--- src/rtl/rle_encoder.sv ---
// Quantizing zero-run-length encoder for serialized 8-coefficient DCT frames.
// Build option RLE_ROUND_EN selects round-half-up quantization instead of truncation.

module rle_encoder #(
  parameter int unsigned COEF_W    = 19,
  parameter int unsigned FRAME_LEN = 8,
  parameter int unsigned QSHIFT    = 6,
  parameter int unsigned VAL_W     = 8,
  parameter int unsigned RUN_W     = 3
) (
  input  logic              clk,
  input  logic              rst,
  input  logic              coef_valid,
  input  logic [COEF_W-1:0] coef_in,
  output logic              coef_ready,
  output logic              out_valid,
  input  logic              out_ready,
  output logic [RUN_W-1:0]  out_run,
  output logic [VAL_W-1:0]  out_val,
  output logic              out_eob,
  output logic              sat
);

  localparam int unsigned RUN_MAX = (1 << RUN_W) - 1;
  localparam int unsigned IDX_W   = (FRAME_LEN > 1) ? $clog2(FRAME_LEN) : 1;
  localparam int unsigned SUM_W   = COEF_W + 1;
  localparam int          QMAX_I  = (1 << (VAL_W - 1)) - 1;
  localparam int          QMIN_I  = -(1 << (VAL_W - 1));
  localparam logic signed [SUM_W-1:0] QMAX = SUM_W'(QMAX_I);
  localparam logic signed [SUM_W-1:0] QMIN = SUM_W'(QMIN_I);

  typedef enum logic {
    ACCEPT   = 1'b0,
    EOB_PEND = 1'b1
  } state_t;

  state_t             state, state_d;
  logic [IDX_W-1:0]   idx, idx_d;
  logic [RUN_W-1:0]   run_cnt, run_cnt_d;
  logic               valid_d, eob_d, sat_d;
  logic [RUN_W-1:0]   run_d;
  logic [VAL_W-1:0]   val_d;

  // Quantizer: arithmetic shift (optionally rounded) then clip to VAL_W
  logic signed [SUM_W-1:0] coef_ext;
  logic signed [SUM_W-1:0] q_wide;
  logic                    clip_hi, clip_lo;
  logic [VAL_W-1:0]        q_val;
  logic                    q_zero;

  assign coef_ext = SUM_W'($signed(coef_in));

`ifdef RLE_ROUND_EN
  localparam logic signed [SUM_W-1:0] HALF = SUM_W'(1) << (QSHIFT - 1);
  logic signed [SUM_W-1:0] round_sum;
  assign round_sum = coef_ext + HALF;
  assign q_wide    = round_sum >>> QSHIFT;
`else
  assign q_wide    = coef_ext >>> QSHIFT;
`endif

  assign clip_hi = (q_wide > QMAX);
  assign clip_lo = (q_wide < QMIN);
  assign q_val   = clip_hi ? VAL_W'(QMAX_I) :
                   clip_lo ? VAL_W'(QMIN_I) : q_wide[VAL_W-1:0];
  assign q_zero  = (q_val == '0);

  // Handshake and frame position
  logic accept, last, run_full, out_free;
  logic [RUN_W-1:0] eob_run;

  assign out_free   = !out_valid || out_ready;
  assign coef_ready = !rst && (state == ACCEPT) && out_free;
  assign accept     = coef_valid && coef_ready;
  assign last       = (idx == IDX_W'(FRAME_LEN - 1));
  assign run_full   = (run_cnt == RUN_W'(RUN_MAX));
  assign eob_run    = run_full ? run_cnt : run_cnt + 1'b1;

  // Next-state and token register load
  always_comb begin
    state_d   = state;
    idx_d     = idx;
    run_cnt_d = run_cnt;
    valid_d   = out_valid && !out_ready;
    run_d     = out_run;
    val_d     = out_val;
    eob_d     = out_eob;
    sat_d     = 1'b0;

    case (state)
      ACCEPT: begin
        if (accept) begin
          sat_d = clip_hi || clip_lo;
          if (last) begin
            idx_d     = '0;
            run_cnt_d = '0;
            valid_d   = 1'b1;
            if (!q_zero) begin
              run_d   = run_cnt;
              val_d   = q_val;
              eob_d   = 1'b0;
              state_d = EOB_PEND;
            end else begin
              run_d   = eob_run;
              val_d   = '0;
              eob_d   = 1'b1;
            end
          end else begin
            idx_d = idx + 1'b1;
            if (!q_zero) begin
              valid_d   = 1'b1;
              run_d     = run_cnt;
              val_d     = q_val;
              eob_d     = 1'b0;
              run_cnt_d = '0;
            end else if (run_full) begin
              // Escape token stands for RUN_MAX+1 zeros
              valid_d   = 1'b1;
              run_d     = RUN_W'(RUN_MAX);
              val_d     = '0;
              eob_d     = 1'b0;
              run_cnt_d = '0;
            end else begin
              run_cnt_d = run_cnt + 1'b1;
            end
          end
        end
      end
      EOB_PEND: begin
        if (out_free) begin
          valid_d = 1'b1;
          run_d   = '0;
          val_d   = '0;
          eob_d   = 1'b1;
          state_d = ACCEPT;
        end
      end
      default: state_d = ACCEPT;
    endcase
  end

  // State and output registers
  always_ff @(posedge clk or posedge rst) begin
    if (rst) begin
      state     <= ACCEPT;
      idx       <= '0;
      run_cnt   <= '0;
      out_valid <= 1'b0;
      out_run   <= '0;
      out_val   <= '0;
      out_eob   <= 1'b0;
      sat       <= 1'b0;
    end else begin
      state     <= state_d;
      idx       <= idx_d;
      run_cnt   <= run_cnt_d;
      out_valid <= valid_d;
      out_run   <= run_d;
      out_val   <= val_d;
      out_eob   <= eob_d;
      sat       <= sat_d;
    end
  end

endmodule

--- config.mk ---
export PLATFORM = asap7
export DESIGN_NAME = rle_encoder
export DESIGN_NICKNAME = d
export VERILOG_FILES = /design/src/rtl/rle_encoder.sv
export SDC_FILE = /design/constraint.sdc
export NUM_CORES = 1
export LEC_CHECK = 0
export BUFFER_PORTS_ARGS = -buffer_cell BUFx2_ASAP7_75t_R
export CORE_ASPECT_RATIO = 1.2
export CORE_MARGIN = 1
export CORE_UTILIZATION = 50
export CORNER = WC
export CTS_CLUSTER_DIAMETER = 30
export DETAILED_ROUTE_END_ITERATION = 6
export HOLD_SLACK_MARGIN = 10.0
export PLACE_DENSITY_LB_ADDON = 0.3
export SYNTH_ARGS = -nofsm -noshare
export SYNTH_HDL_FRONTEND = slang
export SYNTH_SLANG_ARGS = --single-unit
--- constraint.sdc ---
# times in ps, capacitances in fF
create_clock -name clk -period 570 [get_ports clk]
set_input_delay 28.5 -clock clk [delete_from_list [all_inputs] [get_ports clk]]
set_output_delay 28.5 -clock clk [all_outputs]
set_load 5 [all_outputs]
==> results of run 1 <==
## report_power, final
group,total [mW],leakage (nW),internal [mW],switching [mW]
sequential,0.0559,45.9,0.0466,0.00927
clock,0.0154,3.77,0.00557,0.00986
combinational,0.0657,143,0.0285,0.0371
## through the flow
| stage | utilization (%) | setup slack, ps | instance area, um2 | power [mW] | std cells |
|---|---|---|---|---|---|
| 5_1_grt | 65.6 | 114 | 21.1 | 0.142 | 217 |
| 3_3_place_gp | 63.6 | 133 | 20.5 | 0.121 | 208 |
| 3_5_place_dp | 63.6 | 130 | 20.5 | 0.122 | 208 |
| 6_report | 65.6 | 126 | 21.1 | 0.137 | 217 |
| 4_1_cts | 64.9 | 126 | 20.9 | 0.137 | 214 |
| 2_1_floorplan | - | 183 | 17.4 | 0.109 | 136 |
## how the worst max path moves through the flow
| stage | slack [ps] | start | depth (start not counted) | end |
|---|---|---|---|---|
| after floorplan | 183 | run_cnt[0] | 7 | out_val[4] |
| after global placement | 133 | state | 5 | out_run[0] |
| after detailed placement | 130 | state | 5 | out_run[0] |
| after CTS | 126 | state | 5 | out_run[2] |
| after global routing | 114 | state | 5 | out_run[2] |
| final | 126 | state | 5 | out_run[2] |
## logic make-up (layout without fill, tap and decap cells)
| group | Yosys count | count (layout) | share of synthesized area (%) |
|---|---|---|---|
| xor gates and xnor gates | 3 | 3 | 2.91 |
| AOI/OAI and AO/OA | 34 | 34 | 22.0 |
| and+or+nand+nor | 30 | 30 | 17.3 |
| other | 1 | 21 | 0.265 |
| DFF | 21 | 21 | 48.2 |
| buffers and inverters | 27 | 62 | 9.36 |
## state kept, by name (all words and copies together) (netlist names)
register / count
out_val: 8
state: 1
sat: 1
out_valid: 1
idx: 3
out_run: 3
out_eob: 1
run_cnt: 3
## layer usage
layer	share of wire, %	up-vias
M1	-	477
M2	36	657
M3	50	71
M4	8.6	16
M5	4.6	0
M6	0	0
M7	0	-
## area by class of cell
cell class	count	area share, %
Multi-Input combinational cell	67	33.0
Inverter	20	4.14
Sequential cell	21	37.7
Clock buffer	4	1.38
Tie cell	21	4.35
Tap cell	46	6.35
Timing Repair Buffer	38	13.1
## layout by cell type (no fill, tap or decap)
master / n
XNOR2x2: 2
AO21x2: 2
OR4x1: 2
OAI21x1: 4
OA211x2: 6
AND2x2: 3
TIEHIx1: 21
AO21x1: 9
AO32x1: 2
OA21x2: 6
XOR2x2: 1
AND3x1: 1
AO22x1: 3
NAND2x1: 4
OR2x2: 1
INVx1: 20
OR3x1: 8
NOR3x1: 2
BUFx2: 42
OR5x1: 1
AOI21x1: 2
DFFASRHQNx1: 21
AND4x1: 2
NOR2x1: 6
## repair_timing
action | CTS | global route
endpoints found under the setup margin | 0 | 0
hold endpoints to repair | 2 | 3
hold buffers | 2 | 3
## worst min-delay path, stage by stage
cell and delay, ps:
BUFx2 19, BUFx2 26, NOR2x1 16, AO32x1 31
==> flow_summary.json, run 1 <==
{
  "status": "completed",
  "timing.hold.ws_ps": 21.3,
  "cts-buffers-inserted": 3,
  "worstPathRequired_ps": 613,
  "hold_path_end": "state",
  "syn_avg_cell_area_um2": 0.142,
  "crit_arrival_ps": 487,
  "synth_area_um2": 16.5,
  "critPathKind": "flop to flop",
  "firstDrtPassIters": 2,
  "root_buffer": "BUFx2",
  "power_density_nw_per_um2": 6490,
  "r2r-start": "state",
  "fillCellCount": 178,
  "critPathTopFamily": "compound AO/OA/AOI/OAI gates",
  "hp-class": "input port to flop",
  "relSlewSlack_pct": 14.3,
  "die_w_um": 7.25,
  "ctsHtreeMaxLevel": 1,
  "clkTransAtPathRegs_ps": 52,
  "num_antenna_cells": 0,
  "ys_seq_area_share_pct": 48.2,
  "num_vias": 1221,
  "drt_iter0_markers": 49,
  "syn2layout_area_growth_pct": 27.9,
  "fmax_mhz": 2250,
  "clockBufferDepth": 2,
  "end_kind": "flop",
  "overflow": 0,
  "ctsResizeCount": 0,
  "drc": 0,
  "slowest_stage": "DFFASRHQNx1",
  "post-cts-setup-buffers": 0,
  "setup_viol": 0,
  "crit_fanout": 15,
  "synth-seq-cells": 21,
  "syn_inst": 116,
  "hold_viol_final": 0,
  "period_minus_slack_ps": 444,
  "cts_tree": "done",
  "multi_input_area_um2": 6.97,
  "synth_most_common_cell": "DFFASRHQNx1",
  "p_leak_nw": 193,
  "regToRegSetupSlack_ps": 126,
  "whs_path_depth": 4,
  "die_y_um": 8.30,
  "drt-vias-per-instance": 5.63,
  "drv_slew": 0,
  "portBuffers": 31,
  "start_util_pct": 51.3,
  "drive_gt1_share_pct": 36.8,
  "skew_ps": 6.64,
  "seq_area_um2": 7.96,
  "max_stage_delay_ps": 130,
  "m2_usage_pct": 13.5,
  "cts.sinks": 21,
  "wl_m2_um": 110,
  "clk_latency_ps": 69,
  "place_congestion": 0.458,
  "drt_wl_total_um": 303,
  "grt.total_usage_pct": 6.54,
  "setup_tns_ps": 0,
  "yosys.area.top_type_share_pct": 48.2,
  "die_area_um2": 60.1,
  "yosys.cell_types.count": 26,
  "fin_crit_sh_pct": 77.9,
  "grt_use_m3_pct": 13.6,
  "rows": 23,
  "drv_cap": 0,
  "yosys_warnings": 1,
  "coreArea_um2": 32.2,
  "netlist_top_cells_area": "DFFASRHQNx1 (48%), INVx1 (5.3%), AO21x1 (4.8%), OA211x2 (4.2%), OR3x1 (4.2%)",
  "route.m3.wl_um": 151,
  "grt_pass1_wl_um": 506,
  "dpl.hpwl_um": 233,
  "vdd_drop_max_uv": 4580,
  "grt_max_degree": 22,
  "rsz0062_at_grt": "false",
  "synth_ff_type": "DFFASRHQNx1",
  "grt_pass1_vias": 1177,
  "crit_chain": "OAI21x1, NOR3x1, OA21x2, NOR2x1, AO22x1",
  "wl_per_cell_um": 1.40,
  "worst-path-buf-inv": 0,
  "ys_async_sr_fraction_pct": 100,
  "crit_path_start_kind": "flop",
  "drtAntennaViolNets": 0,
  "netlist_top_cells_count": "DFFASRHQNx1 (21), INVx1 (20), AO21x1 (9)",
  "worstHoldStart": "out_ready",
  "grtUsagem4_pct": 1.85,
  "ios": 38,
  "gr-max-usage-layer": "M3",
  "nets": 195,
  "yosysTopAreaCell": "DFFASRHQNx1",
  "tightest_slew_ps": 274,
  "timing.rr.end": "out_run[2]",
  "rr_worst_depth": 5,
  "wl_m4_um": 26
}
Power figures use the tool's default switching activity.
==> run 2: changes to the inputs <==
ABC_AREA = 1   (was default)
clock period = 440 ps   (was 570 ps; I/O delays follow)
==> flow_summary.json, run 2 <==
{
  "grt_pass1_vias": 1346,
  "cts.sinks": 21,
  "final_common_cell": "BUFx2",
  "m2_usage_pct": 13.0,
  "synth-seq-cells": 21,
  "worstPathRequired_ps": 484,
  "grt_pass1_wl_um": 563,
  "skew_ps": 6.88,
  "grt_max_degree": 23,
  "syn_inst": 137,
  "power_density_nw_per_um2": 7160,
  "fmax_mhz": 2340,
  "end_kind": "flop",
  "start_util_pct": 52.1,
  "cts_tree": "done",
  "drv_slew": 0,
  "yosysTopAreaCell": "DFFASRHQNx1",
  "ys_async_sr_fraction_pct": 100,
  "netlist_top_cells_count": "INVx1 (28), DFFASRHQNx1 (21), OAI21x1 (17)",
  "grt.total_usage_pct": 6.62,
  "setup_viol": 0,
  "fillCellCount": 218,
  "setup_tns_ps": 0,
  "p_leak_nw": 225,
  "drt-vias-per-instance": 5.16,
  "netlist_top_cells_area": "DFFASRHQNx1 (43%), OAI21x1 (11%), NOR2x1 (7.1%), INVx1 (6.6%), NAND2x1 (6.6%)",
  "drtAntennaViolNets": 0,
  "drive_gt1_share_pct": 31.7,
  "firstDrtPassIters": 3,
  "die_w_um": 7.57,
  "grtUsagem4_pct": 2.43,
  "drv_cap": 0,
  "wl_per_cell_um": 1.28,
  "crit_fanout": 10,
  "yosys.cell_types.count": 24,
  "syn2layout_area_growth_pct": 29.8,
  "vdd_drop_max_uv": 3420,
  "overflow": 0,
  "drt_wl_total_um": 320,
  "root_buffer": "BUFx2",
  "dp_cells": 239,
  "num_vias": 1289,
  "yosys.area_share.adder_pct": 0,
  "finalPower_mw": 0.173,
  "hp-class": "input port to flop",
  "place_congestion": 0.499,
  "drc": 0,
  "cts-buffers-inserted": 3,
  "tightest_slew_ps": 140,
  "yosys.area_share.simple_pct": 23.7,
  "synthXorXnorAreaFrac_pct": 2.59,
  "status": "completed",
  "die_area_um2": 65.7,
  "gr-max-usage-layer": "M3",
  "portBuffers": 31,
  "syn_avg_cell_area_um2": 0.136,
  "yosys_warnings": 1,
  "nets": 226,
  "final_cell_mix": "BUFx2 (47), INVx1 (27), DFFASRHQNx1 (21), TIEHIx1 (21), OAI21x1 (17)",
  "synth_ff_type": "DFFASRHQNx1",
  "ctsHtreeMaxLevel": 1,
  "relSlewSlack_pct": 56.3,
  "rsz0062_at_grt": "false",
  "post-place-ws_ps": 20.3,
  "dpl.hpwl_um": 260,
  "grt_use_m3_pct": 13.3,
  "crit_arrival_ps": 472,
  "setup_slack_ps": 11.9,
  "coreArea_um2": 35.7,
  "synth_area_um2": 18.6,
  "ios": 38,
  "crit_path_start_kind": "flop",
  "largest_reg_flops": 8,
  "final_cells": 250,
  "largest-register": "out_val",
  "clk_latency_ps": 69,
  "drt_iter0_markers": 11,
  "rows": 24,
  "ys_seq_area_share_pct": 42.8,
  "critPathKind": "flop to flop",
  "clkTransAtPathRegs_ps": 53,
  "die_y_um": 8.68,
  "fin_crit_sh_pct": 97.3,
  "yosys.area.top_type_share_pct": 42.8,
  "synth_most_common_cell": "INVx1",
  "synth-compound-area-share_pct": 22.1,
  "period_minus_slack_ps": 428,
  "clockBufferDepth": 2,
  "hold_viol_final": 0,
  "synth_comb_area_leader": "simple AND/OR/NAND/NOR gates",
  "num_antenna_cells": 0
}
## run 2: worst paths after layout
path,start,end,slack [ps],cells after the start
min in group asynchronous,rst,out_val[6],32,4
max in group asynchronous,rst,out_val[2],366,4
min,coef_in[18],out_val[7],15,4
max reg2reg,out_valid,out_run[1],12,8
min reg2reg,out_run[2],out_run[2],80,1
max,out_valid,out_run[1],12,8
## run 2: final cells by class
cell class | count | area, um2 | area share [%]
inverters | 29 | 1.33 | 5.50
well taps | 48 | 1.40 | 5.80
clock buffers | 4 | 0.292 | 1.21
tie cells | 21 | 0.919 | 3.80
flip-flops and latches | 21 | 7.96 | 33.0
repair buffers | 44 | 3.25 | 13.5
multi-input cells | 83 | 9.00 | 37.3
## run 2: cell families after synthesis
family,after synthesis
compound gates,36
other cells,1
xor+xnor,3
simple gates,44
buf+inv,32
flops,21
## run 2: power by group
group	total, mW	switching [mW]	internal [mW]
combinational	0.0851	0.0530	0.0320
clock	0.0201	0.0129	0.00722
sequential	0.0676	0.00944	0.0581
## run 2: what timing repair did
| action | CTS | global route |
|---|---|---|
| hold buffers | 5 | 2 |
| endpoints found under the hold margin | 26 | 2 |
| setup buffers | 0 | 0 |
| gates resized for setup | 0 | 0 |
| setup endpoints to repair | 0 | 0 |
## run 2: through the flow
stage	cell area, um2	util (%)	hold slack, ps
after global routing	24.1	67.6	12.3
after CTS	24.0	67.2	10.1
after detailed placement	23.3	65.4	73.0
after floorplan	19.5	-	30.8
final	24.1	67.6	14.5
after global placement	23.3	65.4	71.6
## run 2: metal layers
layer | wire [um] | vias up
M5 | 17 | 0
M6 | 0 | 0
M4 | 27 | 16
M2 | 108 | 686
M7 | 0 | -
M1 | - | 537
M3 | 167 | 50
## run 2: worst max-delay path: stages (launching register included)
cell         delay (ps)
DFFASRHQNx1         102
NOR2x1               39
NOR2x1               26
AND3x1               69
INVx2                36
AOI21x1              29
BUFx5                51
NOR3x1               27
NOR2x1               21
==> run 3: changes to the inputs <==
ABC_AREA = default   (was 1)
HOLD_SLACK_MARGIN = default   (was 10.0)
PLACE_DENSITY = 0.78   (was default)
PLACE_DENSITY_LB_ADDON = default   (was 0.3)
==> flow_summary.json, run 3 (synthesis results as in run 1) <==
{
  "clk_latency_ps": 69,
  "crit_chain": "OAI21x1, NOR3x1, OA21x2, BUFx2, OA211x2, AO21x2",
  "seqPwrFrac_pct": 37.2,
  "grt.total_usage_pct": 6.68,
  "crit_fanout": 14,
  "drc": 0,
  "period_minus_slack_ps": 418,
  "num_vias": 1231,
  "place_congestion": 0.466,
  "dpl.hpwl_um": 244,
  "ios": 38,
  "die_area_um2": 60.1,
  "tightest_slew_ps": 278,
  "critPathKind": "flop to flop",
  "ctsResizeCount": 0,
  "start_util_pct": 51.3,
  "final_cell_mix": "BUFx2 (46), DFFASRHQNx1 (21), TIEHIx1 (21), INVx1 (20), AO21x1 (9)",
  "placed_area_um2": 20.9,
  "slowest_stage": "DFFASRHQNx1",
  "switching_share_pct": 40.6,
  "critPathTopFamily": "compound AO/OA/AOI/OAI gates",
  "multi_input_area_um2": 6.97,
  "syn2layout_area_growth_pct": 29.7,
  "max_stage_delay_ps": 113,
  "drv_slew": 0,
  "combPwrFrac_pct": 51.8,
  "cts-buffers-inserted": 3,
  "seq_area_um2": 7.96,
  "fillCellCount": 174,
  "hp-class": "input port to flop",
  "design_area_um2": 21.4,
  "overflow": 0,
  "relSlewSlack_pct": 13.2,
  "end_kind": "flop",
  "clockBufferDepth": 2,
  "largest_reg_flops": 8,
  "die_w_um": 7.25,
  "drt_iter0_markers": 30,
  "regToRegSetupSlack_ps": 22,
  "num_antenna_cells": 0,
  "crit_path_start_kind": "flop",
  "power_density_nw_per_um2": 8470,
  "drtAntennaViolNets": 0,
  "whs_path_depth": 3,
  "status": "completed",
  "crit_arrival_ps": 485,
  "drt_wl_total_um": 313,
  "drt-vias-per-instance": 5.57,
  "nets": 199,
  "rr_worst_depth": 6,
  "firstDrtPassIters": 2,
  "intPower_mw": 0.108,
  "setup_viol": 0,
  "skew_ps": 6.30,
  "cts_tree": "done",
  "p_clk_share_pct": 11.0,
  "p_leak_nw": 199,
  "hold_path_end": "out_val[5]",
  "grt_pass1_wl_um": 517,
  "p_switching_mw": 0.0736,
  "timing.rr.end": "out_val[1]",
  "portBuffers": 31,
  "wl_per_cell_um": 1.42,
  "r2r-start": "out_valid",
  "fin_crit_sh_pct": 95.1,
  "drv_cap": 0,
  "worstHoldStart": "coef_in[11]",
  "final_common_cell": "BUFx2",
  "root_buffer": "BUFx2",
  "worst-path-buf-inv": 1,
  "vdd_drop_max_uv": 4970,
  "largest-register": "out_val",
  "rsz0062_at_grt": "false",
  "cts.sinks": 21,
  "grt_max_degree": 22,
  "hold_viol_final": 0,
  "coreArea_um2": 32.2,
  "die_y_um": 8.30,
  "rows": 23,
  "fmax_mhz": 2390,
  "setup_tns_ps": 0,
  "grt_pass1_vias": 1230,
  "clkTransAtPathRegs_ps": 53,
  "ctsHtreeMaxLevel": 1,
  "worstPathRequired_ps": 507,
  "drive_gt1_share_pct": 38.3
}
==> run 3: cell count changes in the layout (fill, tap and decap cells not counted), moves of 6 or more <==
cell	before	now
OAI21x1	17	4
NOR2x1	15	6
AO21x1	3	9
NAND2x1	14	4
INVx1	27	20
OR3x1	1	8
==> run 3: tightest hold or removal path: cells and delay by family <==
family | cells | cell delay (ps)
buf+inv | 1 | 25
compound gates | 2 | 60
==> run 3: final cells by class <==
cell class                 instances  share of cell area, %
inverter                          20                   4.08
clock buffer                       4                   1.36
sequential                        21                   37.2
tie                               21                   4.29
multi-input combinational         67                   32.5
tap                               46                   6.26
timing repair buffer              42                   14.3
==> run 3: power by group through the flow <==
stage,Clock [mW],Combinational [mW],Sequential [mW]
final,0.0200,0.0939,0.0675
after global routing,0.0214,0.0985,0.0684
after CTS,0.0203,0.0937,0.0679
after detailed placement,0,0.0931,0.0692
after global placement,0,0.0918,0.0688
after floorplan,0,0.0708,0.0707
==> run 3: what timing repair did <==
item,CTS,global route
hold endpoints to repair,2,0
setup endpoints to repair,0,2
setup buffers,0,1
hold buffers,2,0
==> run 3: routing by layer <==
layer | routed length [um] | share of wire (%) | global-route usage, %
M7 | 0 | 0 | 0
M2 | 110 | 35 | 13.3
M5 | 10 | 3.2 | 2.32
M3 | 162 | 52 | 14.6
M6 | 0 | 0 | 0
M4 | 28 | 8.9 | 2.21
==> run 3: how the worst max path moves through the flow <==
stage                       to  slack [ps]  cells after the start       start
CTS                 out_val[1]          12                      6   out_valid
detailed placement  out_val[1]          18                      6   out_valid
finish              out_val[1]          22                      6   out_valid
global placement    out_val[0]          25                      6   out_valid
floorplan           out_val[4]          53                      7  run_cnt[0]
global route        out_val[1]           1                      6   out_valid
==> run 3: metrics by stage <==
step	cells	total power [mW]	hold WS, ps	utilization (%)	setup WS, ps
floorplan	136	0.141	33.7	-	52.8
global placement	214	0.161	65.7	64.9	25.5
detailed placement	214	0.162	64.6	64.9	18.1
CTS	220	0.182	6.10	66.3	12.2
global route	221	0.188	4.02	66.5	1.30
finish	221	0.181	7.05	66.5	21.5
